Note: the PDK is modified. The flow below ran on IHP SG13G2 with a modified .lib file, in which the cells' delays, pin capacitances and power were randomly rescaled. The results are therefore not those of the original IHP SG13G2. The other PDK files (.lef, .gds, wire RC) are unchanged.

===== config.mk =====
export PLATFORM = ihp-sg13g2
export DESIGN_NAME = uart_wb_master_flat
export DESIGN_NICKNAME = d
export VERILOG_FILES = /design/src/rtl/uart_wb_master_pkg.sv /design/src/rtl/uart_wb_master_if.sv /design/src/rtl/uart_wb_master_uart_rx.sv /design/src/rtl/uart_wb_master.sv /design/src/flat_wrapper.sv
export SDC_FILE = /design/constraint.sdc
export NUM_CORES = 1
export LEC_CHECK = 0
export BUFFER_PORTS_ARGS = -buffer_cell sg13g2_buf_4
export CAP_MARGIN = 20
export CORE_MARGIN = 18
export CORE_UTILIZATION = 30
export DETAILED_ROUTE_END_ITERATION = 10
export GPL_ROUTABILITY_DRIVEN = 0
export GPL_TIMING_DRIVEN = 0
export LIB_FILES = /design/modified/sg13g2_stdcell_typ_1p20V_25C.lib
export SLEW_MARGIN = 20
export SYNTH_ARGS = -nofsm -noshare
export SYNTH_HDL_FRONTEND = slang
export SYNTH_SLANG_ARGS = --single-unit

===== constraint.sdc =====
create_clock -name i_wb_clk -period 2.7 [get_ports i_wb_clk]
set_input_delay 0.81 -clock i_wb_clk [delete_from_list [all_inputs] [get_ports i_wb_clk]]
set_output_delay 0.81 -clock i_wb_clk [all_outputs]
set_load 0.01 [all_outputs]

===== src/rtl/uart_wb_master_pkg.sv =====
// Shared constants, state encodings and the baud divisor helper for the UART-to-wishbone bridge.
package uart_wb_master_pkg;

    localparam logic [7:0] CMD_WRITE = 8'h57;
    localparam logic [7:0] CMD_READ  = 8'h52;
    localparam logic [7:0] RSP_ACK   = 8'h06;
    localparam logic [7:0] RSP_NAK   = 8'h15;

    typedef enum logic [2:0] {
        ST_IDLE,
        ST_ADDR,
        ST_DATA,
        ST_REQUEST,
        ST_WAIT_ACK,
        ST_RESP
    } state_t;

    typedef enum logic [1:0] {
        RX_IDLE,
        RX_START,
        RX_DATA,
        RX_STOP
    } rx_state_t;

    // Divisor below 4 leaves no room for the half-bit start check.
    function automatic int calc_div(input int clk_hz, input int baud);
        int d;
        d = clk_hz / baud;
        return (d < 4) ? 4 : d;
    endfunction

endpackage


===== src/rtl/uart_wb_master_if.sv =====
// Pipelined wishbone master bus plus the response byte valid/ready port.
interface uart_wb_master_if;

    logic        o_wb_cyc;
    logic        o_wb_stb;
    logic        o_wb_we;
    logic [31:0] o_wb_addr;
    logic [31:0] o_wb_data;
    logic [31:0] i_wb_data;
    logic        i_wb_stall;
    logic        i_wb_ack;
    logic        o_resp_valid;
    logic [7:0]  o_resp_data;
    logic        i_resp_ready;

    modport master (
        output o_wb_cyc, o_wb_stb, o_wb_we, o_wb_addr, o_wb_data,
        input  i_wb_data, i_wb_stall, i_wb_ack,
        output o_resp_valid, o_resp_data,
        input  i_resp_ready
    );

    modport slave (
        input  o_wb_cyc, o_wb_stb, o_wb_we, o_wb_addr, o_wb_data,
        output i_wb_data, i_wb_stall, i_wb_ack,
        input  o_resp_valid, o_resp_data,
        output i_resp_ready
    );

endinterface


===== src/rtl/uart_wb_master_uart_rx.sv =====
// 8N1 UART receiver: 2-flop synchronizer, half-bit start recheck, mid-bit sampling.
module uart_rx
    import uart_wb_master_pkg::*;
#(
    parameter int DIV = 10
) (
    input  logic       i_wb_clk,
    input  logic       i_wb_rst,
    input  logic       i_rx,
    output logic [7:0] o_data,
    output logic       o_valid,
    output logic       o_err
);

    localparam int CW = $clog2(DIV);

    rx_state_t     state;
    logic          rx_meta;
    logic          rx_sync;
    logic          rx_prev;
    logic [CW-1:0] baud_cnt;
    logic [2:0]    bit_cnt;
    logic [7:0]    shreg;

    always_ff @(posedge i_wb_clk or posedge i_wb_rst) begin
        if (i_wb_rst) begin
            state    <= RX_IDLE;
            rx_meta  <= 1'b1;
            rx_sync  <= 1'b1;
            rx_prev  <= 1'b1;
            baud_cnt <= '0;
            bit_cnt  <= '0;
            shreg    <= '0;
            o_data   <= '0;
            o_valid  <= 1'b0;
            o_err    <= 1'b0;
        end else begin
            o_valid <= 1'b0;
            o_err   <= 1'b0;
            rx_meta <= i_rx;
            rx_sync <= rx_meta;
            rx_prev <= rx_sync;
            case (state)
                RX_IDLE: begin
                    if (rx_prev && !rx_sync) begin
                        baud_cnt <= CW'(DIV / 2 - 1);
                        state    <= RX_START;
                    end
                end
                RX_START: begin
                    if (baud_cnt == '0) begin
                        // A glitch that is gone by mid-bit is not a start bit.
                        if (!rx_sync) begin
                            baud_cnt <= CW'(DIV - 1);
                            bit_cnt  <= '0;
                            state    <= RX_DATA;
                        end else begin
                            state <= RX_IDLE;
                        end
                    end else begin
                        baud_cnt <= baud_cnt - 1'b1;
                    end
                end
                RX_DATA: begin
                    if (baud_cnt == '0) begin
                        shreg    <= {rx_sync, shreg[7:1]};
                        baud_cnt <= CW'(DIV - 1);
                        if (bit_cnt == 3'd7) begin
                            state <= RX_STOP;
                        end else begin
                            bit_cnt <= bit_cnt + 3'd1;
                        end
                    end else begin
                        baud_cnt <= baud_cnt - 1'b1;
                    end
                end
                RX_STOP: begin
                    if (baud_cnt == '0) begin
                        if (rx_sync) begin
                            o_valid <= 1'b1;
                            o_data  <= shreg;
                        end else begin
                            o_err <= 1'b1;
                        end
                        state <= RX_IDLE;
                    end else begin
                        baud_cnt <= baud_cnt - 1'b1;
                    end
                end
                default: state <= RX_IDLE;
            endcase
        end
    end

endmodule


===== src/rtl/uart_wb_master.sv =====
// Host command bridge: UART frames in, single wishbone read/write out, response bytes back.
//   state       | meaning
//   ST_IDLE     | waiting for a 'W' or 'R' command byte
//   ST_ADDR     | waiting for the address byte
//   ST_DATA     | collecting four little-endian write data bytes
//   ST_REQUEST  | stb asserted until the slave stops stalling
//   ST_WAIT_ACK | cycle open, waiting for ack or timeout
//   ST_RESP     | draining response bytes to the transmitter
module uart_wb_master
    import uart_wb_master_pkg::*;
#(
    parameter int CLK_HZ  = 48000000,
    parameter int BAUD    = 115200,
    parameter int TIMEOUT = 255
) (
    input  logic               i_wb_clk,
    input  logic               i_wb_rst,
    input  logic               i_uart_rx,
    uart_wb_master_if.master   bus
);

    localparam int DIV     = calc_div(CLK_HZ, BAUD);
    localparam int TIMER_W = (TIMEOUT < 2) ? 1 : $clog2(TIMEOUT + 1);

    state_t             state;
    logic [7:0]         rx_data;
    logic               rx_valid;
    logic               rx_err;
    logic [1:0]         data_cnt;
    logic [TIMER_W-1:0] timer;
    logic [31:0]        resp_shift;
    logic [1:0]         resp_left;

    uart_rx #(.DIV(DIV)) u_rx (
        .i_wb_clk (i_wb_clk),
        .i_wb_rst (i_wb_rst),
        .i_rx     (i_uart_rx),
        .o_data   (rx_data),
        .o_valid  (rx_valid),
        .o_err    (rx_err)
    );

    assign bus.o_resp_data = resp_shift[7:0];

    always_ff @(posedge i_wb_clk or posedge i_wb_rst) begin
        if (i_wb_rst) begin
            state            <= ST_IDLE;
            bus.o_wb_cyc     <= 1'b0;
            bus.o_wb_stb     <= 1'b0;
            bus.o_wb_we      <= 1'b0;
            bus.o_wb_addr    <= '0;
            bus.o_wb_data    <= '0;
            bus.o_resp_valid <= 1'b0;
            data_cnt         <= '0;
            timer            <= '0;
            resp_shift       <= '0;
            resp_left        <= '0;
        end else begin
            case (state)
                ST_IDLE: begin
                    if (rx_valid) begin
                        if (rx_data == CMD_WRITE) begin
                            bus.o_wb_we <= 1'b1;
                            state       <= ST_ADDR;
                        end else if (rx_data == CMD_READ) begin
                            bus.o_wb_we <= 1'b0;
                            state       <= ST_ADDR;
                        end
                    end
                end
                ST_ADDR: begin
                    if (rx_err) begin
                        state <= ST_IDLE;
                    end else if (rx_valid) begin
                        bus.o_wb_addr <= {24'b0, rx_data};
                        if (bus.o_wb_we) begin
                            data_cnt <= '0;
                            state    <= ST_DATA;
                        end else begin
                            bus.o_wb_cyc <= 1'b1;
                            bus.o_wb_stb <= 1'b1;
                            state        <= ST_REQUEST;
                        end
                    end
                end
                ST_DATA: begin
                    if (rx_err) begin
                        state <= ST_IDLE;
                    end else if (rx_valid) begin
                        bus.o_wb_data[{data_cnt, 3'b000} +: 8] <= rx_data;
                        data_cnt <= data_cnt + 2'd1;
                        if (data_cnt == 2'd3) begin
                            bus.o_wb_cyc <= 1'b1;
                            bus.o_wb_stb <= 1'b1;
                            state        <= ST_REQUEST;
                        end
                    end
                end
                ST_REQUEST: begin
                    if (!bus.i_wb_stall) begin
                        bus.o_wb_stb <= 1'b0;
                        timer        <= TIMER_W'(TIMEOUT);
                        state        <= ST_WAIT_ACK;
                    end
                end
                ST_WAIT_ACK: begin
                    // Ack is checked first so an ack on the expiring cycle still wins.
                    if (bus.i_wb_ack) begin
                        bus.o_wb_cyc     <= 1'b0;
                        bus.o_resp_valid <= 1'b1;
                        state            <= ST_RESP;
                        if (bus.o_wb_we) begin
                            resp_shift <= {24'b0, RSP_ACK};
                            resp_left  <= 2'd0;
                        end else begin
                            resp_shift <= bus.i_wb_data;
                            resp_left  <= 2'd3;
                        end
                    end else if (timer <= TIMER_W'(1)) begin
                        bus.o_wb_cyc     <= 1'b0;
                        bus.o_resp_valid <= 1'b1;
                        resp_shift       <= {24'b0, RSP_NAK};
                        resp_left        <= 2'd0;
                        state            <= ST_RESP;
                    end else begin
                        timer <= timer - 1'b1;
                    end
                end
                ST_RESP: begin
                    if (bus.o_resp_valid && bus.i_resp_ready) begin
                        if (resp_left == 2'd0) begin
                            bus.o_resp_valid <= 1'b0;
                            state            <= ST_IDLE;
                        end else begin
                            resp_shift <= {8'h00, resp_shift[31:8]};
                            resp_left  <= resp_left - 2'd1;
                        end
                    end
                end
                default: state <= ST_IDLE;
            endcase
        end
    end

endmodule


===== src/flat_wrapper.sv =====
// flat-port wrapper written by rule: the top's interface ports become plain ports
module uart_wb_master_flat import uart_wb_master_pkg::*;
#(
    parameter int CLK_HZ  = 48000000,
    parameter int BAUD    = 115200,
    parameter int TIMEOUT = 255
)
  (i_wb_clk, i_wb_rst, i_uart_rx, bus_o_wb_cyc, bus_o_wb_stb, bus_o_wb_we, bus_o_wb_addr, bus_o_wb_data, bus_i_wb_data, bus_i_wb_stall, bus_i_wb_ack, bus_o_resp_valid, bus_o_resp_data, bus_i_resp_ready);
  uart_wb_master_if bus_i ();
  input  logic i_wb_clk;
  input  logic i_wb_rst;
  input  logic i_uart_rx;
  output wire logic [$bits(bus_i.o_wb_cyc)-1:0] bus_o_wb_cyc;
  output wire logic [$bits(bus_i.o_wb_stb)-1:0] bus_o_wb_stb;
  output wire logic [$bits(bus_i.o_wb_we)-1:0] bus_o_wb_we;
  output wire logic [$bits(bus_i.o_wb_addr)-1:0] bus_o_wb_addr;
  output wire logic [$bits(bus_i.o_wb_data)-1:0] bus_o_wb_data;
  input wire logic [$bits(bus_i.i_wb_data)-1:0] bus_i_wb_data;
  input wire logic [$bits(bus_i.i_wb_stall)-1:0] bus_i_wb_stall;
  input wire logic [$bits(bus_i.i_wb_ack)-1:0] bus_i_wb_ack;
  output wire logic [$bits(bus_i.o_resp_valid)-1:0] bus_o_resp_valid;
  output wire logic [$bits(bus_i.o_resp_data)-1:0] bus_o_resp_data;
  input wire logic [$bits(bus_i.i_resp_ready)-1:0] bus_i_resp_ready;
  assign bus_o_wb_cyc = bus_i.o_wb_cyc;
  assign bus_o_wb_stb = bus_i.o_wb_stb;
  assign bus_o_wb_we = bus_i.o_wb_we;
  assign bus_o_wb_addr = bus_i.o_wb_addr;
  assign bus_o_wb_data = bus_i.o_wb_data;
  assign bus_i.i_wb_data = bus_i_wb_data;
  assign bus_i.i_wb_stall = bus_i_wb_stall;
  assign bus_i.i_wb_ack = bus_i_wb_ack;
  assign bus_o_resp_valid = bus_i.o_resp_valid;
  assign bus_o_resp_data = bus_i.o_resp_data;
  assign bus_i.i_resp_ready = bus_i_resp_ready;
  uart_wb_master #(.CLK_HZ(CLK_HZ), .BAUD(BAUD), .TIMEOUT(TIMEOUT)) u_core (.i_wb_clk(i_wb_clk), .i_wb_rst(i_wb_rst), .i_uart_rx(i_uart_rx), .bus(bus_i));
endmodule

===== ihp-sg13g2_excerpts/config.mk =====
# Excerpt of ihp-sg13g2/config.mk
# The design's config.mk overrides what is set with ?=.
export DONT_USE_CELLS += \
sg13g2_lgcp_1 \
sg13g2_sighold \
sg13g2_slgcp_1 \
sg13g2_dfrbp_2
export MIN_ROUTING_LAYER    ?= Metal2
export MAX_ROUTING_LAYER    ?= Metal5

===== ihp-sg13g2_excerpts/tech.lef =====
# Excerpt of ihp-sg13g2/lef/sg13g2_tech.lef
LAYER Metal2
  TYPE ROUTING ;
  DIRECTION VERTICAL ;
  PITCH 0.48 ;
  WIDTH 0.20 ;
END Metal2
LAYER Metal3
  TYPE ROUTING ;
  DIRECTION HORIZONTAL ;
  PITCH 0.42 ;
  WIDTH 0.20 ;
END Metal3
LAYER Metal4
  TYPE ROUTING ;
  DIRECTION VERTICAL ;
  PITCH 0.48 ;
  WIDTH 0.20 ;
END Metal4
LAYER Metal5
  TYPE ROUTING ;
  DIRECTION HORIZONTAL ;
  PITCH 0.42 ;
  WIDTH 0.20 ;
END Metal5
# Excerpt of ihp-sg13g2/lef/sg13g2_stdcell.lef
SITE CoreSite
  CLASS CORE ;
  SIZE 0.48 BY 3.78 ;
END CoreSite

===== ihp-sg13g2_excerpts/setRC.tcl =====
# Excerpt of ihp-sg13g2/setRC.tcl
# kohm/um and pF/um, for estimates until the routed wires are extracted.
set_layer_rc -layer Metal2 -resistance 2.53519E-03 -capacitance 1.69121E-04
set_layer_rc -layer Metal3 -resistance 1.54329E-03 -capacitance 1.82832E-04
set_layer_rc -layer Metal4 -resistance 6.31424E-04 -capacitance 1.66454E-04
set_layer_rc -layer Metal5 -resistance 6.84051E-04 -capacitance 8.57431E-05
set_wire_rc -signal -resistance 2.07259E-03 -capacitance 1.73072E-04
set_wire_rc -clock -resistance 2.48603E-03 -capacitance 1.44812E-04

===== ihp-sg13g2_excerpts/modified/cells.lib =====
/* modified .lib (not the original values) */
/* Excerpt of the modified library that the flow read. It holds, for a selection of cell families,
   the type with the most total area after synthesis (run 1). It also covers part of the worst setup
   path after synthesis (run 1). Delay tables are given for some arcs of that path, cut to the rows
   and columns near its slews and loads. Where several tables fit an arc's edges, the slowest sets
   its delay; tables that set no delay on this path are left out. The other tables are samples, cut
   to their first index points. Other cells, attributes and tables are omitted. */
/* /design/modified/sg13g2_stdcell_typ_1p20V_25C.lib (modified) */
library (sg13g2_stdcell_typ_1p20V_25C) {
  delay_model : table_lookup;
  capacitive_load_unit (1,pf);
  leakage_power_unit : "1pW";
  time_unit : "1ns";
  voltage_unit : "1V";
  input_threshold_pct_fall : 50;
  input_threshold_pct_rise : 50;
  nom_voltage : 1.2;
  output_threshold_pct_fall : 50;
  output_threshold_pct_rise : 50;
  slew_lower_threshold_pct_fall : 20;
  slew_lower_threshold_pct_rise : 20;
  slew_upper_threshold_pct_fall : 80;
  slew_upper_threshold_pct_rise : 80;
  power_lut_template (POWER_7x7ds1) {
    variable_1 : input_transition_time;
    variable_2 : total_output_net_capacitance;
  }
  lu_table_template (TIMING_DELAY_7x7ds1) {
    variable_1 : input_net_transition;
    variable_2 : total_output_net_capacitance;
  }
  power_lut_template (passive_POWER_7x1ds1) {
    variable_1 : input_transition_time;
  }
  cell (sg13g2_a21oi_1) {
    area : 9.072;
    cell_leakage_power : 129.359;
    pin (Y) {
      direction : "output";
      function : "!((A1*A2)+B1)";
    }
    pin (A1) {
      direction : "input";
      capacitance : 0.00298378;
    }
    pin (A2) {
      direction : "input";
      capacitance : 0.003019;
    }
    pin (B1) {
      direction : "input";
      capacitance : 0.00284951;
    }
  }
  cell (sg13g2_a22oi_1) {
    area : 10.8486;
    pin (Y) {
      direction : "output";
      function : "!((A1*A2)+(B1*B2))";
      timing () {
        related_pin : "B1";
        timing_sense : negative_unate;
        timing_type : combinational;
        when : "(A1 * !A2)";
        cell_fall (TIMING_DELAY_7x7ds1) {
          index_1 ("0.0186, 0.0966");
          index_2 ("0.001, 0.0234");
          values ( \
            "0.0443971, 0.149751", \
            "0.0735335, 0.191846" \
          );
        }
      }
    }
    pin (A1) {
      direction : "input";
      capacitance : 0.00307257;
    }
    pin (A2) {
      direction : "input";
      capacitance : 0.00306473;
    }
    pin (B1) {
      direction : "input";
      capacitance : 0.00300749;
    }
    pin (B2) {
      direction : "input";
      capacitance : 0.00298524;
    }
  }
  cell (sg13g2_and2_1) {
    area : 9.072;
    cell_leakage_power : 112.84;
    pin (X) {
      direction : "output";
      function : "(A*B)";
      timing () {
        related_pin : "A";
        timing_sense : positive_unate;
        timing_type : combinational;
        cell_rise (TIMING_DELAY_7x7ds1) {
          index_1 ("0.0186, 0.0966, 0.174");
          index_2 ("0.001, 0.0234");
          values ( \
            "0.0643086, 0.13103", \
            "0.0955326, 0.163198", \
            "0.116023, 0.184489" \
          );
        }
      }
    }
    pin (A) {
      direction : "input";
      capacitance : 0.00272054;
    }
    pin (B) {
      direction : "input";
      capacitance : 0.00271365;
    }
  }
  cell (sg13g2_buf_1) {
    area : 7.2576;
    cell_leakage_power : 111.42;
    pin (X) {
      direction : "output";
      function : "A";
      timing () {
        related_pin : "A";
        timing_sense : positive_unate;
        timing_type : combinational;
        cell_rise (TIMING_DELAY_7x7ds1) {
          index_1 ("0.0186, 0.0966, 0.174, 0.3294");
          index_2 ("0.0234, 0.039");
          values ( \
            "0.0772611, 0.106457", \
            "0.0999828, 0.129226", \
            "0.114422, 0.14361", \
            "0.135812, 0.164945" \
          );
        }
      }
      internal_power () {
        related_pin : "A";
        rise_power (POWER_7x7ds1) {
          index_1 ("0.0186, 0.0966, 0.174");
          index_2 ("0.001, 0.0234, 0.039");
          values ( \
            "0.00760018, 0.00814548, 0.00813147", \
            "0.00723926, 0.00768622, 0.00778836", \
            "0.00728978, 0.00761767, 0.00762913" \
          );
        }
      }
    }
    pin (A) {
      direction : "input";
      capacitance : 0.00196915;
    }
  }
  cell (sg13g2_dfrbpq_1) {
    area : 48.9888;
    cell_leakage_power : 408.413;
    pin (Q) {
      direction : "output";
      function : "IQ";
      timing () {
        related_pin : "CLK";
        timing_sense : non_unate;
        timing_type : rising_edge;
        cell_rise (TIMING_DELAY_7x7ds1) {
          index_1 ("0.0186, 0.0966, 0.174");
          index_2 ("0.001, 0.0234, 0.039");
          values ( \
            "0.204769, 0.290238, 0.346982", \
            "0.253987, 0.34021, 0.397106", \
            "0.287613, 0.373677, 0.430559" \
          );
        }
      }
    }
    pin (CLK) {
      direction : "input";
      capacitance : 0.00315744;
      internal_power () {
        rise_power (passive_POWER_7x1ds1) {
          index_1 ("0.0186, 0.0966");
          values ( \
            "0.0159074, 0.0153511" \
          );
        }
      }
    }
    pin (D) {
      direction : "input";
      capacitance : 0.00161837;
    }
    pin (RESET_B) {
      direction : "input";
      capacitance : 0.00579879;
    }
    ff (IQ,IQN) {
      clear : "RESET_B'";
      clocked_on : "CLK";
      next_state : "D";
    }
  }
  cell (sg13g2_inv_1) {
    area : 5.4432;
    cell_leakage_power : 33.3917;
    pin (Y) {
      direction : "output";
      function : "!(A)";
      timing () {
        related_pin : "A";
        timing_sense : negative_unate;
        timing_type : combinational;
        cell_fall (TIMING_DELAY_7x7ds1) {
          index_1 ("0.0186, 0.0966");
          index_2 ("0.001, 0.0234, 0.039");
          values ( \
            "0.0137198, 0.0497823, 0.0735595", \
            "0.0273821, 0.0813165, 0.107283" \
          );
        }
      }
    }
    pin (A) {
      direction : "input";
      capacitance : 0.00286745;
    }
  }
  cell (sg13g2_mux2_1) {
    area : 18.144;
    cell_leakage_power : 165.047;
    pin (X) {
      direction : "output";
      function : "(!S*A0)+(S*A1)";
      timing () {
        related_pin : "A1";
        timing_sense : positive_unate;
        timing_type : combinational;
        cell_fall (TIMING_DELAY_7x7ds1) {
          index_1 ("0.0186, 0.0966");
          index_2 ("0.001, 0.0234, 0.039");
          values ( \
            "0.0969935, 0.171768, 0.209285", \
            "0.128675, 0.204437, 0.242149" \
          );
        }
      }
      internal_power () {
        related_pin : "S";
        rise_power (POWER_7x7ds1) {
          index_1 ("0.0186, 0.0966, 0.174");
          index_2 ("0.001, 0.0234");
          values ( \
            "0.0145228, 0.0151318", \
            "0.0143767, 0.0149548", \
            "0.0143268, 0.0147916" \
          );
        }
      }
    }
    pin (A0) {
      direction : "input";
      capacitance : 0.00247469;
    }
    pin (A1) {
      direction : "input";
      capacitance : 0.0025673;
    }
    pin (S) {
      direction : "input";
      capacitance : 0.00449478;
    }
  }
  cell (sg13g2_nand2_1) {
    area : 7.2576;
    cell_leakage_power : 57.6844;
    pin (Y) {
      direction : "output";
      function : "!(A*B)";
      timing () {
        related_pin : "A";
        timing_sense : negative_unate;
        timing_type : combinational;
        cell_rise (TIMING_DELAY_7x7ds1) {
          index_1 ("0.0186, 0.0966, 0.174");
          index_2 ("0.001, 0.0234");
          values ( \
            "0.0218093, 0.0833859", \
            "0.0419574, 0.124332", \
            "0.0520121, 0.156776" \
          );
        }
      }
    }
    pin (A) {
      direction : "input";
      capacitance : 0.00317452;
    }
    pin (B) {
      direction : "input";
      capacitance : 0.00327593;
    }
  }
  cell (sg13g2_nor2_1) {
    area : 7.2576;
    cell_leakage_power : 46.4372;
    pin (Y) {
      direction : "output";
      function : "!(A+B)";
    }
    pin (A) {
      direction : "input";
      capacitance : 0.00349678;
    }
    pin (B) {
      direction : "input";
      capacitance : 0.00335692;
    }
  }
  cell (sg13g2_nor3_2) {
    area : 16.3296;
    pin (Y) {
      direction : "output";
      function : "!(A+B+C)";
      timing () {
        related_pin : "B";
        timing_sense : negative_unate;
        timing_type : combinational;
        cell_rise (TIMING_DELAY_7x7ds1) {
          index_1 ("0.0186, 0.0966");
          index_2 ("0.001, 0.0468");
          values ( \
            "0.0841068, 0.350214", \
            "0.116017, 0.388034" \
          );
        }
      }
    }
    pin (A) {
      direction : "input";
      capacitance : 0.00662364;
    }
    pin (B) {
      direction : "input";
      capacitance : 0.00661457;
    }
    pin (C) {
      direction : "input";
      capacitance : 0.00640763;
    }
  }
  cell (sg13g2_o21ai_1) {
    area : 9.072;
    cell_leakage_power : 83.5824;
    pin (Y) {
      direction : "output";
      function : "!((A1+A2)*B1)";
      timing () {
        related_pin : "A1";
        timing_sense : negative_unate;
        timing_type : combinational;
        cell_rise (TIMING_DELAY_7x7ds1) {
          index_1 ("0.0186, 0.0966, 0.174");
          index_2 ("0.001, 0.0234, 0.039");
          values ( \
            "0.0574837, 0.192319, 0.284646", \
            "0.0819995, 0.220188, 0.312758", \
            "0.0979402, 0.244038, 0.336947" \
          );
        }
      }
    }
    pin (A1) {
      direction : "input";
      capacitance : 0.0028321;
    }
    pin (A2) {
      direction : "input";
      capacitance : 0.0028061;
    }
    pin (B1) {
      direction : "input";
      capacitance : 0.00269609;
    }
  }
  cell (sg13g2_or4_1) {
    area : 14.5152;
    cell_leakage_power : 73.2243;
    pin (X) {
      direction : "output";
      function : "(A+B+C+D)";
      timing () {
        related_pin : "A";
        timing_sense : positive_unate;
        timing_type : combinational;
        cell_rise (TIMING_DELAY_7x7ds1) {
          index_1 ("0.0186, 0.0966");
          index_2 ("0.001, 0.0234, 0.039");
          values ( \
            "0.060795, 0.123472, 0.163238", \
            "0.099567, 0.162106, 0.201886" \
          );
        }
      }
    }
    pin (A) {
      direction : "input";
      capacitance : 0.00269136;
    }
    pin (B) {
      direction : "input";
      capacitance : 0.00259704;
    }
    pin (C) {
      direction : "input";
      capacitance : 0.00256297;
    }
    pin (D) {
      direction : "input";
      capacitance : 0.00247758;
    }
  }
  cell (sg13g2_tielo) {
    area : 7.2576;
    cell_leakage_power : 53.2202;
    pin (L_LO) {
      direction : "output";
      function : "0";
    }
  }
  cell (sg13g2_xor2_1) {
    area : 14.5152;
    cell_leakage_power : 197.754;
    pin (X) {
      direction : "output";
      function : "(A^B)";
      timing () {
        related_pin : "A";
        timing_sense : non_unate;
        timing_type : combinational;
        cell_rise (TIMING_DELAY_7x7ds1) {
          index_1 ("0.0186, 0.0966");
          index_2 ("0.001, 0.0234");
          values ( \
            "0.0640116, 0.207827", \
            "0.0952002, 0.243906" \
          );
        }
      }
    }
    pin (A) {
      direction : "input";
      capacitance : 0.00649216;
    }
    pin (B) {
      direction : "input";
      capacitance : 0.00580324;
    }
  }
}

# results with the modified .lib
Word-level counts from Yosys, hierarchy flattened

Cells that the tools add are included.

Register bits after elaboration: 126
Input port bits: 38
Output and inout port bits: 76
Logic and storage cells: 180

$add $sub $neg: 6
$lt $le $gt $ge: 1
Equality and inequality tests: 40
Shift-type cells: 2
Mux-type cells: 80
Bitwise logic cells: 1
Reductions and logical operators: 29

Operator list:

| kind                                                                    | count |
|---|---|
| 32-bit 2-to-1 mux                                                       | 5 |
| 32-bit one-hot mux with 2 select lines                                  | 1 |
| 3-bit 2-to-1 mux                                                        | 17 |
| 9-bit 2-to-1 mux                                                        | 5 |
| 2-bit != test (second input constant)                                   | 18 |
| 9-bit one-hot mux with 4 select lines                                   | 1 |
| 32-bit bitwise mux                                                      | 1 |
| 2-bit 2-to-1 mux                                                        | 16 |
| 8-bit by 7-bit variable shift with 32-bit output (first input constant) | 1 |
| 8-bit by 7-bit variable part select with 32-bit output                  | 1 |
| 8-bit 2-to-1 mux                                                        | 3 |
| 1-bit 2-to-1 mux                                                        | 22 |
| 3-bit one-hot mux with 6 select lines                                   | 1 |
| 8-bit by 7-bit equality test with 1-bit output (second input constant)  | 2 |
| 8-bit one-hot mux with 2 select lines                                   | 1 |
| 8-bit AND reduction                                                     | 2 |
| 3-bit AND reduction                                                     | 5 |
| 4-bit AND reduction                                                     | 3 |
| 5-bit AND reduction                                                     | 2 |
| 2-bit nonzero test                                                      | 5 |
| 3-bit equality test (second input constant)                             | 3 |
| 9-bit logical NOT                                                       | 1 |
| 3-bit != test (second input constant)                                   | 3 |
| 9-bit AND reduction                                                     | 1 |
| 27 further kinds                                                        | 39 |

Longest topological paths before layout

Gate-level depths: netlist (run 1).

Depth after elaboration: 5
Gate-level depth with buffers: 10
Gate-level depth less buffers: 5

Modules after synthesis

From an unflattened synthesis (run 1), not the netlist that was laid out.

Cell total of the unflattened synthesis: 559
Area, all modules: 10694.7 um^2

By module, submodules not included:

| module         | times used | cells each | area each (um^2) | sequential area each (um^2) |
|---|---|---|---|---|
| uart_wb_master | 1          | 411        | 7744.7           | 4458.0 |
| uart_rx        | 1          | 148        | 2950.0           | 1714.6 |

Worst setup path before layout (run 1)

OpenSTA, ideal clock, no wires.

Path kind: in2reg
Start: input bus_i_wb_ack
End: register u_core.resp_shift[2]
Setup time: 0.160 ns
Data arrival time: 1.398 ns
Data required time: 2.540 ns
Setup slack: 1.142 ns
Stages on the path: 6
Buffers on the path: 2
Cells stage by stage: buf_1 > inv_1 > nor3_2 > buf_1 > a22oi_1 > mux2_1

Word-level cells in the longest chain between the ends: 2
Elaborated cells between the ends (all ways): 4
Those cells by class: eq/ne: 1; mux: 2; reduce/logical: 1

RTL lines:

| what                                                                                           | line                  | source |
|---|---|---|
| start, declared                                                                                | flat_wrapper.sv:20    | `input wire logic [$bits(bus_i.i_wb_ack)-1:0] bus_i_wb_ack;` |
| 3-bit by 2-bit != test with 1-bit output (no line) / 32-bit 2-to-1 mux (equally long branches) | --                    |  |
| 4-bit AND reduction (no line) / 32-bit one-hot mux with 2 select lines (equally long branches) | --                    |  |
| end signal, assigned                                                                           | uart_wb_master.sv:113 | `resp_shift <= {24'b0, RSP_ACK};` |
| end signal, assigned                                                                           | uart_wb_master.sv:116 | `resp_shift <= bus.i_wb_data;` |
| end signal, assigned                                                                           | uart_wb_master.sv:122 | `resp_shift <= {24'b0, RSP_NAK};` |
| end, declared                                                                                  | uart_wb_master.sv:31  | `logic [31:0] resp_shift;` |

Parallel ways exist; a longest one is shown, timed or not.
A chain may end at the register's enable or synchronous reset.

Final worst setup path (run 1)

Start: input bus_i_wb_ack
End: register u_core.resp_shift[13]

Same word-level chain as after synthesis.

The excerpt's cells in the synthesized netlist (run 1)

Instances and area:

| cell                          | count | area of all instances (um^2) |
|---|---|---|
| dfrbpq_1                      | 126   | 6172.6 |
| mux2_1                        | 62    | 1124.9 |
| buf_1                         | 66    | 479.0 |
| a21oi_1                       | 52    | 471.7 |
| nor2_1                        | 42    | 304.8 |
| o21ai_1                       | 31    | 281.2 |
| a22oi_1                       | 25    | 271.2 |
| nand2_1                       | 31    | 225.0 |
| inv_1                         | 28    | 152.4 |
| nor3_2                        | 5     | 81.6 |
| and2_1                        | 7     | 63.5 |
| or4_1                         | 4     | 58.1 |
| xor2_1                        | 3     | 43.5 |
| tielo                         | 1     | 7.3 |
| types not in the excerpt (21) | 97    | 1057.8 |
| all cells                     | 580   | 10794.7 |

Worst setup path after synthesis (run 1), arc by arc

OpenSTA, ideal clock, no wires.

Path kind: in2reg
Arrival at the input port: 0.8100 ns

Arcs:

| cell    | arc   | edge in and out | input slew (ns) | fanout | load (pF) | arc delay (ns) | output arrival (ns) |
|---|---|---|---|---|---|---|---|
| buf_1   | A->X  | rise->rise      | 0.0000          | 10     | 0.0305    | 0.0851         | 0.8951 |
| inv_1   | A->Y  | rise->fall      | 0.0886          | 3      | 0.0122    | 0.0520         | 0.9471 |
| nor3_2  | B->Y  | fall->rise      | 0.0383          | 4      | 0.0086    | 0.1369         | 1.0840 |
| buf_1   | A->X  | rise->rise      | 0.1262          | 10     | 0.0314    | 0.1206         | 1.2045 |
| a22oi_1 | B1->Y | rise->fall      | 0.0915          | 1      | 0.0025    | 0.0796         | 1.2842 |
| mux2_1  | A1->X | fall->fall      | 0.0558          | 1      | 0.0016    | 0.1142         | 1.3984 |

Data arrival time: 1.3984 ns
Data required time: 2.5400 ns
Setup slack: 1.1416 ns

# results with the modified .lib
==> results of run 1 <==
worst min-delay path by stage:
stage | endpoint | cells past startpoint | slack [ps] | from
floorplan | u_core.u_rx.rx_sync | 0 | 240 | u_core.u_rx.rx_meta
global placement | u_core.u_rx.rx_sync | 0 | 250 | u_core.u_rx.rx_meta
detailed placement | u_core.u_rx.rx_sync | 0 | 250 | u_core.u_rx.rx_meta
CTS | u_core.u_rx.rx_sync | 0 | 260 | u_core.u_rx.rx_meta
global route | u_core.u_rx.rx_sync | 0 | 270 | u_core.u_rx.rx_meta
finish | u_core.u_rx.rx_sync | 0 | 250 | u_core.u_rx.rx_meta
routing by layer:
metal	GRT usage	up-vias	routed length, microns
Metal5	0	-	0
Metal4	0	0	89
Metal3	0.0975	29	10200
Metal2	0.134	2014	11200
Metal1	-	2469	-
state kept, by name (all words and copies together) (netlist names), 2 cells and up:
signal and flops:
u_core.bus.o_wb_addr 8, u_core.u_rx.shreg 8, u_core.u_rx.o_data 8, u_core.resp_left 2, u_core.data_cnt 2, u_core.timer 8, u_core.resp_shift 32, u_core.u_rx.bit_cnt 3
u_core.bus.o_wb_data 32, u_core.u_rx.state 2, u_core.u_rx.baud_cnt 9, u_core.state 3
kinds of logic after synthesis:
group	share of synthesized area
and+or+nand+nor	0.138
AOI/OAI and AO/OA	0.104
DFF	0.572
other	0.000672
xor gates and xnor gates	0.00672
muxes	0.104
buffers and inverters	0.0750
metrics by stage:
stage	setup WS, ps	std cells	hold WS (ps)	area [sq um]	utilization
floorplan	706	603	243	11000	-
global placement	306	691	249	12200	0.349
detailed placement	800	738	250	12600	0.359
CTS	982	789	257	14100	0.403
global route	910	789	274	14100	0.403
finish	954	789	254	14100	0.403
placed cells by master, fill, tap and decap left out, drive strengths merged:
master    n
nand3    23
nor4      7
or3       2
nor2     44
nand3b    3
a221oi    3
a21oi    53
nand2    32
nand4     2
or2       6
nand2b    9
and2      7
xnor2     2
a21o      3
nor2b     3
buf     266
dfrbpq  126
o21ai    31
a22oi    25
nor3     19
and3      2
xor2      3
or4       4
tielo    24
inv      28
mux2     62
power by group through the flow:
stage | Clock (uW) | Combinational (uW) | Sequential, uW
global route | 3150 | 887 | 4590
detailed placement | 0 | 808 | 4580
floorplan | 0 | 555 | 4540
global placement | 0 | 783 | 4580
CTS | 3060 | 814 | 4560
finish | 3030 | 809 | 4560
area by class of cell:
type                       instances  area, sq um
timing repair buffer             135         1620
inverter                          28          154
tie                               24          174
fill                            2131        20900
multi-input combinational        345         3810
buffer                            80          657
clock buffer                      51         1530
sequential                       126         6170
==> results by group, run 1 <==
Run status
  • Outcome: finished, violations left
  • Failing checks: fanout limit

Finish
  • Net count reported at finish: 827
  • Antenna fix cells: 0
  • Syn-to-layout area delta: 30.8%
  • Proportion of layout cells with a drive suffix above 1: 0.212

CTS
  • Clock sinks: 126
  • Insertion delay of the later-clocked pin in the worst-skew pair: 220 ps
  • Clk root buf: buf_8
  • Max Buffers Root-to-Sink: 3
  • H-tree depth reported by CTS: 5
  • Total setup buffers inserted after CTS: 0
  • Post-cts repair resize count: 0
  • Reg clk slew, reported paths: 20 ps
  • Number of buffers added to fix hold violations after cts: 0
  • TritonCTS Buffers: 49
  • CTS tree: built

GRT
  • Sum of overflow across all layers after global routing: 0
  • Wire length of the first global-routing pass: 33400 microns
  • Number of global-route vias before repair: 4940
  • Initial antenna violation count: 0
  • Largest net degree at the start of global routing: 17
  • Overall Global Routing Usage: 0.0569

Placed design
  • Total half-perimeter wirelength after legalization and detailed placement: 16100 microns
  • Input/output buffers: 88

Power and ir drop
  • Power share of the sequential group: 0.543
  • Reported net switching power: 1150 uW
  • Power per cell area: 595 nW/um^2
  • Max rail drop VDD: 6.51 mV
  • Net switching fraction of the power: 0.137
  • Internal power: 7250 uW
  • Lkg Pwr: 1.30 uW
  • Post-layout power: 8400 uW
  • Combinational fraction of design power: 0.096
  • Proportion of power drawn by the clock network: 0.361

Die
  • Overall die height: 226 microns
  • Total I/O pin count: 114
  • Well Taps: 0
  • Floorplan Core Area: 35000 sq um
  • Chip width: 226 microns
  • Overall die area: 50900 sq um
  • Initial standard-cell utilization of the core: 0.308
  • Total number of placement rows: 49

Worst setup path
  • Crit Path Class: in2reg
  • Reg-to-reg slack, setup: 1010 ps
  • CP endpoint: u_core.resp_shift[13]
  • Cells on worst reg2reg path: 10
  • Data required time of the worst path: 2740 ps
  • R2r startpoint: u_core.timer[4]
  • Critical path launch point: bus_i_wb_ack
  • Data arrival at the endpoint of the critical path: 1780 ps
  • Cell Chain, Critical Path: buf_1 > buf_1 > a21oi_1 > o21ai_1 > buf_1 > buf_4 > buf_1 > buf_2 > buf_1 > nor2_1 > a21oi_1
  • Critical path buffers and inverters: 7
  • Type of destination of the critical path: flip-flop
  • Path length in cells of the critical path: 11
  • Critical path launch point type: primary input
  • Cell class contributing the biggest share of worst-path delay: buffers and inverters
  • Largest incremental delay on the critical path: 120 ps
  • Crit Reg-Reg Endpoint: u_core.resp_shift[13]
  • Slowest library cell on the worst path: buf_1
  • Critical path's most frequent cell: buf_1
  • Highest fanout seen on the critical path: 8

Drt
  • Mean number of vias per cell: 5.72
  • Number of vias in the routed layout: 4512
  • Routed wire length per instance: 27.2 microns
  • Antenna viol nets, final: 0
  • Detailed router's first-iteration violation count: 169
  • Post-route DRC violation count: 0
  • First drt pass iteration count: 4
  • Wire length after detailed routing: 21500 microns

Worst hold path
  • Worst Hold Class: reg2reg

Yosys
  • Post-Syn Area per Cell: 18.6 sq um
  • Synth top cells by count: dfrbpq_1, buf_1, mux2_1, a21oi_1, nor2_1
  • Register bit total from synthesis: 126
  • Share of synthesized area occupied by flip-flops and latches: 0.572
  • Count of synthesis-stage warnings from yosys: 1
  • Leading cell type by number of instances after synthesis: dfrbpq_1
  • Yosys top cell by area: dfrbpq_1
  • Leading register cell type out of synthesis: dfrbpq_1
  • Post-synth top area share: 0.572
  • Largest cells by area after synthesis: dfrbpq_1, mux2_1, buf_1
  • Post-synth design cell area: 10800 sq um
  • Synth unique cells: 35
  • Number of cells produced by synthesis: 580

STA
  • Final Max Tran Viols: 0
  • Setup_tns: 0 ps
  • Unrepaired setup endpoints after global routing: false
  • Max-fanout violation count: 1
  • Remaining max-slew budget at the tightest pin: 0.743
  • Slew at the pin with the worst max-slew slack: 643 ps
  • Worst Clk Skew: 8.61 ps
  • Final hold violation count: 0
  • Highest clock rate: 573 MHz
  • Post-layout min period: 1750 ps
  • Setup violators final: 0
  • Period utilisation layout: 0.647

Run
  • Reported max-cap violation count: 0
Note: power is estimated with default switching activity, not from simulation.
==> inputs of run 2 (changes only) <==
- clock period: 2.7 -> 1.5 ns (I/O delays scaled with it)
# results with the modified .lib
==> results by group, run 2 (synthesis gave the netlist of run 1 again) <==
GRT
  • Largest net degree at the start of global routing: 17
  • Sum of overflow across all layers after global routing: 0
  • Routing usage on Metal3: 0.0995
  • Metal2 GRT Util: 0.134
  • Initial antenna violation count: 0
  • Most crowded layer after global routing: Metal2
  • Overall Global Routing Usage: 0.0576
  • Wire length of the first global-routing pass: 33700 microns
  • GR Metal4 Demand/Resource: 0
  • Number of global-route vias before repair: 4988

Die
  • Overall die area: 50900 sq um
  • Initial standard-cell utilization of the core: 0.308
  • Well Taps: 0
  • Total number of placement rows: 49
  • Floorplan Core Area: 35000 sq um
  • Total I/O pin count: 114
  • Chip width: 226 microns
  • Overall die height: 226 microns

Worst setup path
  • Crit Reg-Reg Endpoint: u_core.u_rx.o_data[2]
  • Crit Path Class: reg2reg
  • R2r startpoint: u_core.u_rx.baud_cnt[1]
  • Type of destination of the critical path: flip-flop
  • Critical path launch point type: flip-flop
  • Cells on worst reg2reg path: 8
  • Reg-to-reg slack, setup: 90 ps
  • Data arrival at the endpoint of the critical path: 1470 ps
  • Highest fanout seen on the critical path: 8
  • Data required time of the worst path: 1560 ps

Placed design
  • Total placed instance area: 12600 sq um
  • Input/output buffers: 88
  • Total half-perimeter wirelength after legalization and detailed placement: 16100 microns
  • Post-Place Cells: 737

STA
  • Setup violators final: 0
  • Max-fanout violation count: 1
  • Highest clock rate: 711 MHz
  • Slew at the pin with the worst max-slew slack: 268 ps
  • Unrepaired setup endpoints after global routing: false
  • Post-layout min period: 1410 ps
  • Final hold violation count: 0
  • Worst Clk Skew: 6.17 ps
  • Hold_ws: 256 ps
  • Final Max Tran Viols: 0
  • Period utilisation layout: 0.938
  • Remaining max-slew budget at the tightest pin: 0.893

Drt
  • First drt pass iteration count: 5
  • Antenna viol nets, final: 0
  • Number of vias in the routed layout: 4603
  • Mean number of vias per cell: 5.80
  • Routed wire length per instance: 27.4 microns
  • Detailed router's first-iteration violation count: 150
  • Post-route DRC violation count: 0
  • Wire length after detailed routing: 21700 microns

Worst hold path
  • Min-Delay Endpoint: u_core.u_rx.rx_sync
  • WHS Path Cells: 0
  • Worst hold start: u_core.u_rx.rx_meta
  • Worst Hold Class: reg2reg

Power and ir drop
  • Post-layout power: 15200 uW
  • Lkg Pwr: 1.29 uW
  • Max rail drop VDD: 15.2 mV
  • Power per cell area: 1070 nW/um^2

Finish
  • Final Util: 0.405
  • Proportion of layout cells with a drive suffix above 1: 0.231
  • Antenna fix cells: 0
  • Most frequent standard cell in the layout excluding fill and tap cells: dfrbpq_1
  • Registers with the most flip-flops: u_core.bus.o_wb_data x32, u_core.resp_shift x32, u_core.u_rx.baud_cnt x9
  • FILL cells: 2105
  • Net count reported at finish: 831
  • Commonest non-fill, non-tap cells in the layout: dfrbpq_1, buf_1, buf_4
  • Area used by multi-input combinational logic: 3830 sq um
  • Final instance area: 14200 sq um
  • Syn-to-layout area delta: 31.5%
  • Final non-filler cell total: 793
  • Total area of sequential cells: 6180 sq um

Run status
  • Outcome: finished, violations left
  • Failing checks: fanout limit

CTS
  • Clk root buf: buf_8
  • Max Buffers Root-to-Sink: 3
  • H-tree depth reported by CTS: 5
  • Reg clk slew, reported paths: 20 ps
  • TritonCTS Buffers: 49
  • Insertion delay of the later-clocked pin in the worst-skew pair: 220 ps
  • CTS tree: built
  • Clock sinks: 126

Run
  • Reported max-cap violation count: 0
-- run 2: worst max-delay path by stage --
stage,slack [ps],start,endpoint,cells after the start
floorplan,200,u_core.state[1],u_core.bus.o_wb_data[16],5
global placement,-50,u_core.state[1],u_core.bus.o_wb_data[22],5
global route,0.8,u_core.state[1],u_core.resp_shift[31],11
detailed placement,-150,u_core.state[0],u_core.bus.o_wb_data[18],6
finish,90,u_core.u_rx.baud_cnt[1],u_core.u_rx.o_data[2],8
CTS,10,u_core.state[0],u_core.resp_shift[17],12
-- run 2: metal layers --
layer / wire length [microns] / vias up / share of wire
Metal1: - / 2470 / -
Metal4: 179 / 0 / 0.0082
Metal2: 11200 / 2083 / 0.51
Metal5: 0 / - / 0
Metal3: 10400 / 50 / 0.48
-- run 2: critical path: stages, from the launching register on --
cell,delay (ps)
dfrbpq_1,210
buf_2,70
nor3_2,150
and2_1,160
nand2_2,120
nor3_2,140
buf_4,80
buf_1,130
mux2_1,200
-- run 2: stage by stage --
stage / setup WS (ps) / setup TNS [ps]
3_5_place_dp: -149 / -3230
2_1_floorplan: 199 / 0
6_report: 92.9 / 0
3_3_place_gp: -53.0 / -347
4_1_cts: 11.8 / 0
5_1_grt: 0.781 / 0
-- run 2: report_power, final --
group | internal, uW | switching (uW) | total, uW
Clock | 4250 | 1270 | 5520
Sequential | 7930 | 288 | 8220
Combinational | 892 | 591 | 1480
Total | 13100 | 2150 | 15200
-- run 2: area by class of cell --
type,count,area share
flip-flops and latches,126,0.435
multi-input cells,345,0.270
repair buffers,139,0.117
clock buffers,51,0.108
plain buffers,80,0.0464
tie cells,24,0.0123
inverters,28,0.0111
-- run 2: repair_timing --
action,CTS,global route
pin swaps,4,2
hold buffers,0,0
setup buffers,4,1
endpoints found under the setup margin,42,43
resized for setup,2,11
==> inputs of run 3 (changes only) <==
- CORE_UTILIZATION: 30 -> 44
- PLACE_DENSITY: default -> 0.69
# results with the modified .lib
==> results by group, run 3 (synthesis gave the netlist of run 1 again) <==
Die
  • Floorplan Core Area: 24200 sq um
  • Well Taps: 0
  • Initial standard-cell utilization of the core: 0.447
  • Chip width: 193 microns
  • Overall die height: 193 microns
  • Total I/O pin count: 114
  • Overall die area: 37100 sq um
  • Total number of placement rows: 41

CTS
  • CTS tree: built
  • Reg clk slew, reported paths: 20 ps
  • Clk root buf: buf_8
  • Insertion delay of the later-clocked pin in the worst-skew pair: 220 ps
  • H-tree depth reported by CTS: 5
  • Clock sinks: 126
  • Max Buffers Root-to-Sink: 3
  • TritonCTS Buffers: 49
  • Number of buffers added to fix hold violations after cts: 0

GRT
  • Sum of overflow across all layers after global routing: 0
  • Initial antenna violation count: 0
  • Wire length of the first global-routing pass: 33300 microns
  • Overall Global Routing Usage: 0.0773
  • Largest net degree at the start of global routing: 17
  • Number of global-route vias before repair: 5109

STA
  • Remaining max-slew budget at the tightest pin: 0.882
  • Period utilisation layout: 0.940
  • Slew at the pin with the worst max-slew slack: 295 ps
  • Worst path setup slack after routing: 90.2 ps
  • Post-layout min period: 1410 ps
  • Max-fanout violation count: 1
  • Highest clock rate: 709 MHz
  • Worst Clk Skew: 7.38 ps
  • Final Max Tran Viols: 0
  • Final hold violation count: 0
  • Unrepaired setup endpoints after global routing: true
  • Setup violators final: 0

Worst setup path
  • Largest incremental delay on the critical path: 250 ps
  • Data arrival at the endpoint of the critical path: 1460 ps
  • Type of destination of the critical path: flip-flop
  • Crit Path Class: reg2reg
  • Data required time of the worst path: 1550 ps
  • Cell class contributing the biggest share of worst-path delay: buffers and inverters
  • Critical path buffers and inverters: 8
  • Highest fanout seen on the critical path: 8
  • Critical path launch point type: flip-flop
  • Slowest library cell on the worst path: dfrbpq_2
  • Cell Chain, Critical Path: buf_8 > buf_2 > nand3b_1 > buf_1 > or3_1 > o21ai_1 > buf_1 > buf_4 > buf_1 > buf_2 > buf_2 > nand3_1 > o21ai_1

Finish
  • Antenna fix cells: 0
  • Registers with the most flip-flops: u_core.bus.o_wb_data x32, u_core.resp_shift x32, u_core.u_rx.baud_cnt x9
  • Syn-to-layout area delta: 31.9%
  • Proportion of layout cells with a drive suffix above 1: 0.232
  • Most frequent standard cell in the layout excluding fill and tap cells: dfrbpq_1
  • Final non-filler cell total: 798
  • Commonest non-fill, non-tap cells in the layout: dfrbpq_1, buf_1, buf_4
  • Net count reported at finish: 836

Power and ir drop
  • Post-layout power: 15200 uW
  • Power per cell area: 1070 nW/um^2
  • Lkg Pwr: 0.674 uW
  • Max rail drop VDD: 12.0 mV

Drt
  • Post-route DRC violation count: 0
  • Detailed router's first-iteration violation count: 263
  • Number of vias in the routed layout: 4757
  • Routed wire length per instance: 26.5 microns
  • First drt pass iteration count: 5
  • Wire length after detailed routing: 21100 microns
  • Antenna viol nets, final: 0
  • Mean number of vias per cell: 5.96

Placed design
  • Input/output buffers: 88
  • Placement Setup Slack: -124 ps
  • Total half-perimeter wirelength after legalization and detailed placement: 15600 microns
  • Post-Place Cells: 737

Worst hold path
  • Worst Hold Class: reg2reg

Run status
  • Outcome: finished, violations left
  • Failing checks: fanout limit

Run
  • Reported max-cap violation count: 0
[run 3: power breakdown]
group          switching [uW]  internal (uW)
logic                     607            897
registers                 297           7930
clock network            1220           4250
[run 3: routing by layer]
metal,track usage,up-vias,wire length (microns)
Metal1,-,2483,-
Metal2,0.193,2150,11200
Metal3,0.122,120,9210
Metal4,0.00108,4,668
Metal5,0,-,22
[run 3: path summary, 6_finish.rpt]
check	from	endpoint	slack [ps]	depth (start not counted)
min	u_core.u_rx.rx_meta	u_core.u_rx.rx_sync	250	0
min reg2reg	u_core.u_rx.rx_meta	u_core.u_rx.rx_sync	250	0
max in group asynchronous	i_wb_rst	u_core.resp_shift[21]	550	5
max	u_core.state[0]	u_core.resp_shift[27]	90	13
max reg2reg	u_core.state[0]	u_core.resp_shift[27]	90	13
min in group asynchronous	i_wb_rst	u_core.u_rx.baud_cnt[7]	540	3
[run 3: cell type report]
cell class	count	area (sq um)
fill	1208	9940
sequential	126	6180
multi-input combinational	345	3830
timing repair buffer	144	1700
clock buffer	51	1530
buffer	80	657
tie	24	174
inverter	28	158
[run 3: timing repair]
item | in CTS | in global routing
pin swaps | 5 | 2
setup endpoints to repair | 41 | 34
gates resized for setup | 2 | 10
setup buffers | 7 | 3
[run 3: metrics by stage]
stage / utilization / TNS [ps] / instance area, sq um / hold slack [ps]
6_report: 0.589 / 0 / 14200 / 251
5_1_grt: 0.589 / -23.3 / 14200 / 261
4_1_cts: 0.586 / 0 / 14200 / 252
3_5_place_dp: 0.520 / -2750 / 12600 / 247
3_3_place_gp: 0.506 / 0 / 12200 / 249
2_1_floorplan: - / 0 / 11000 / 243
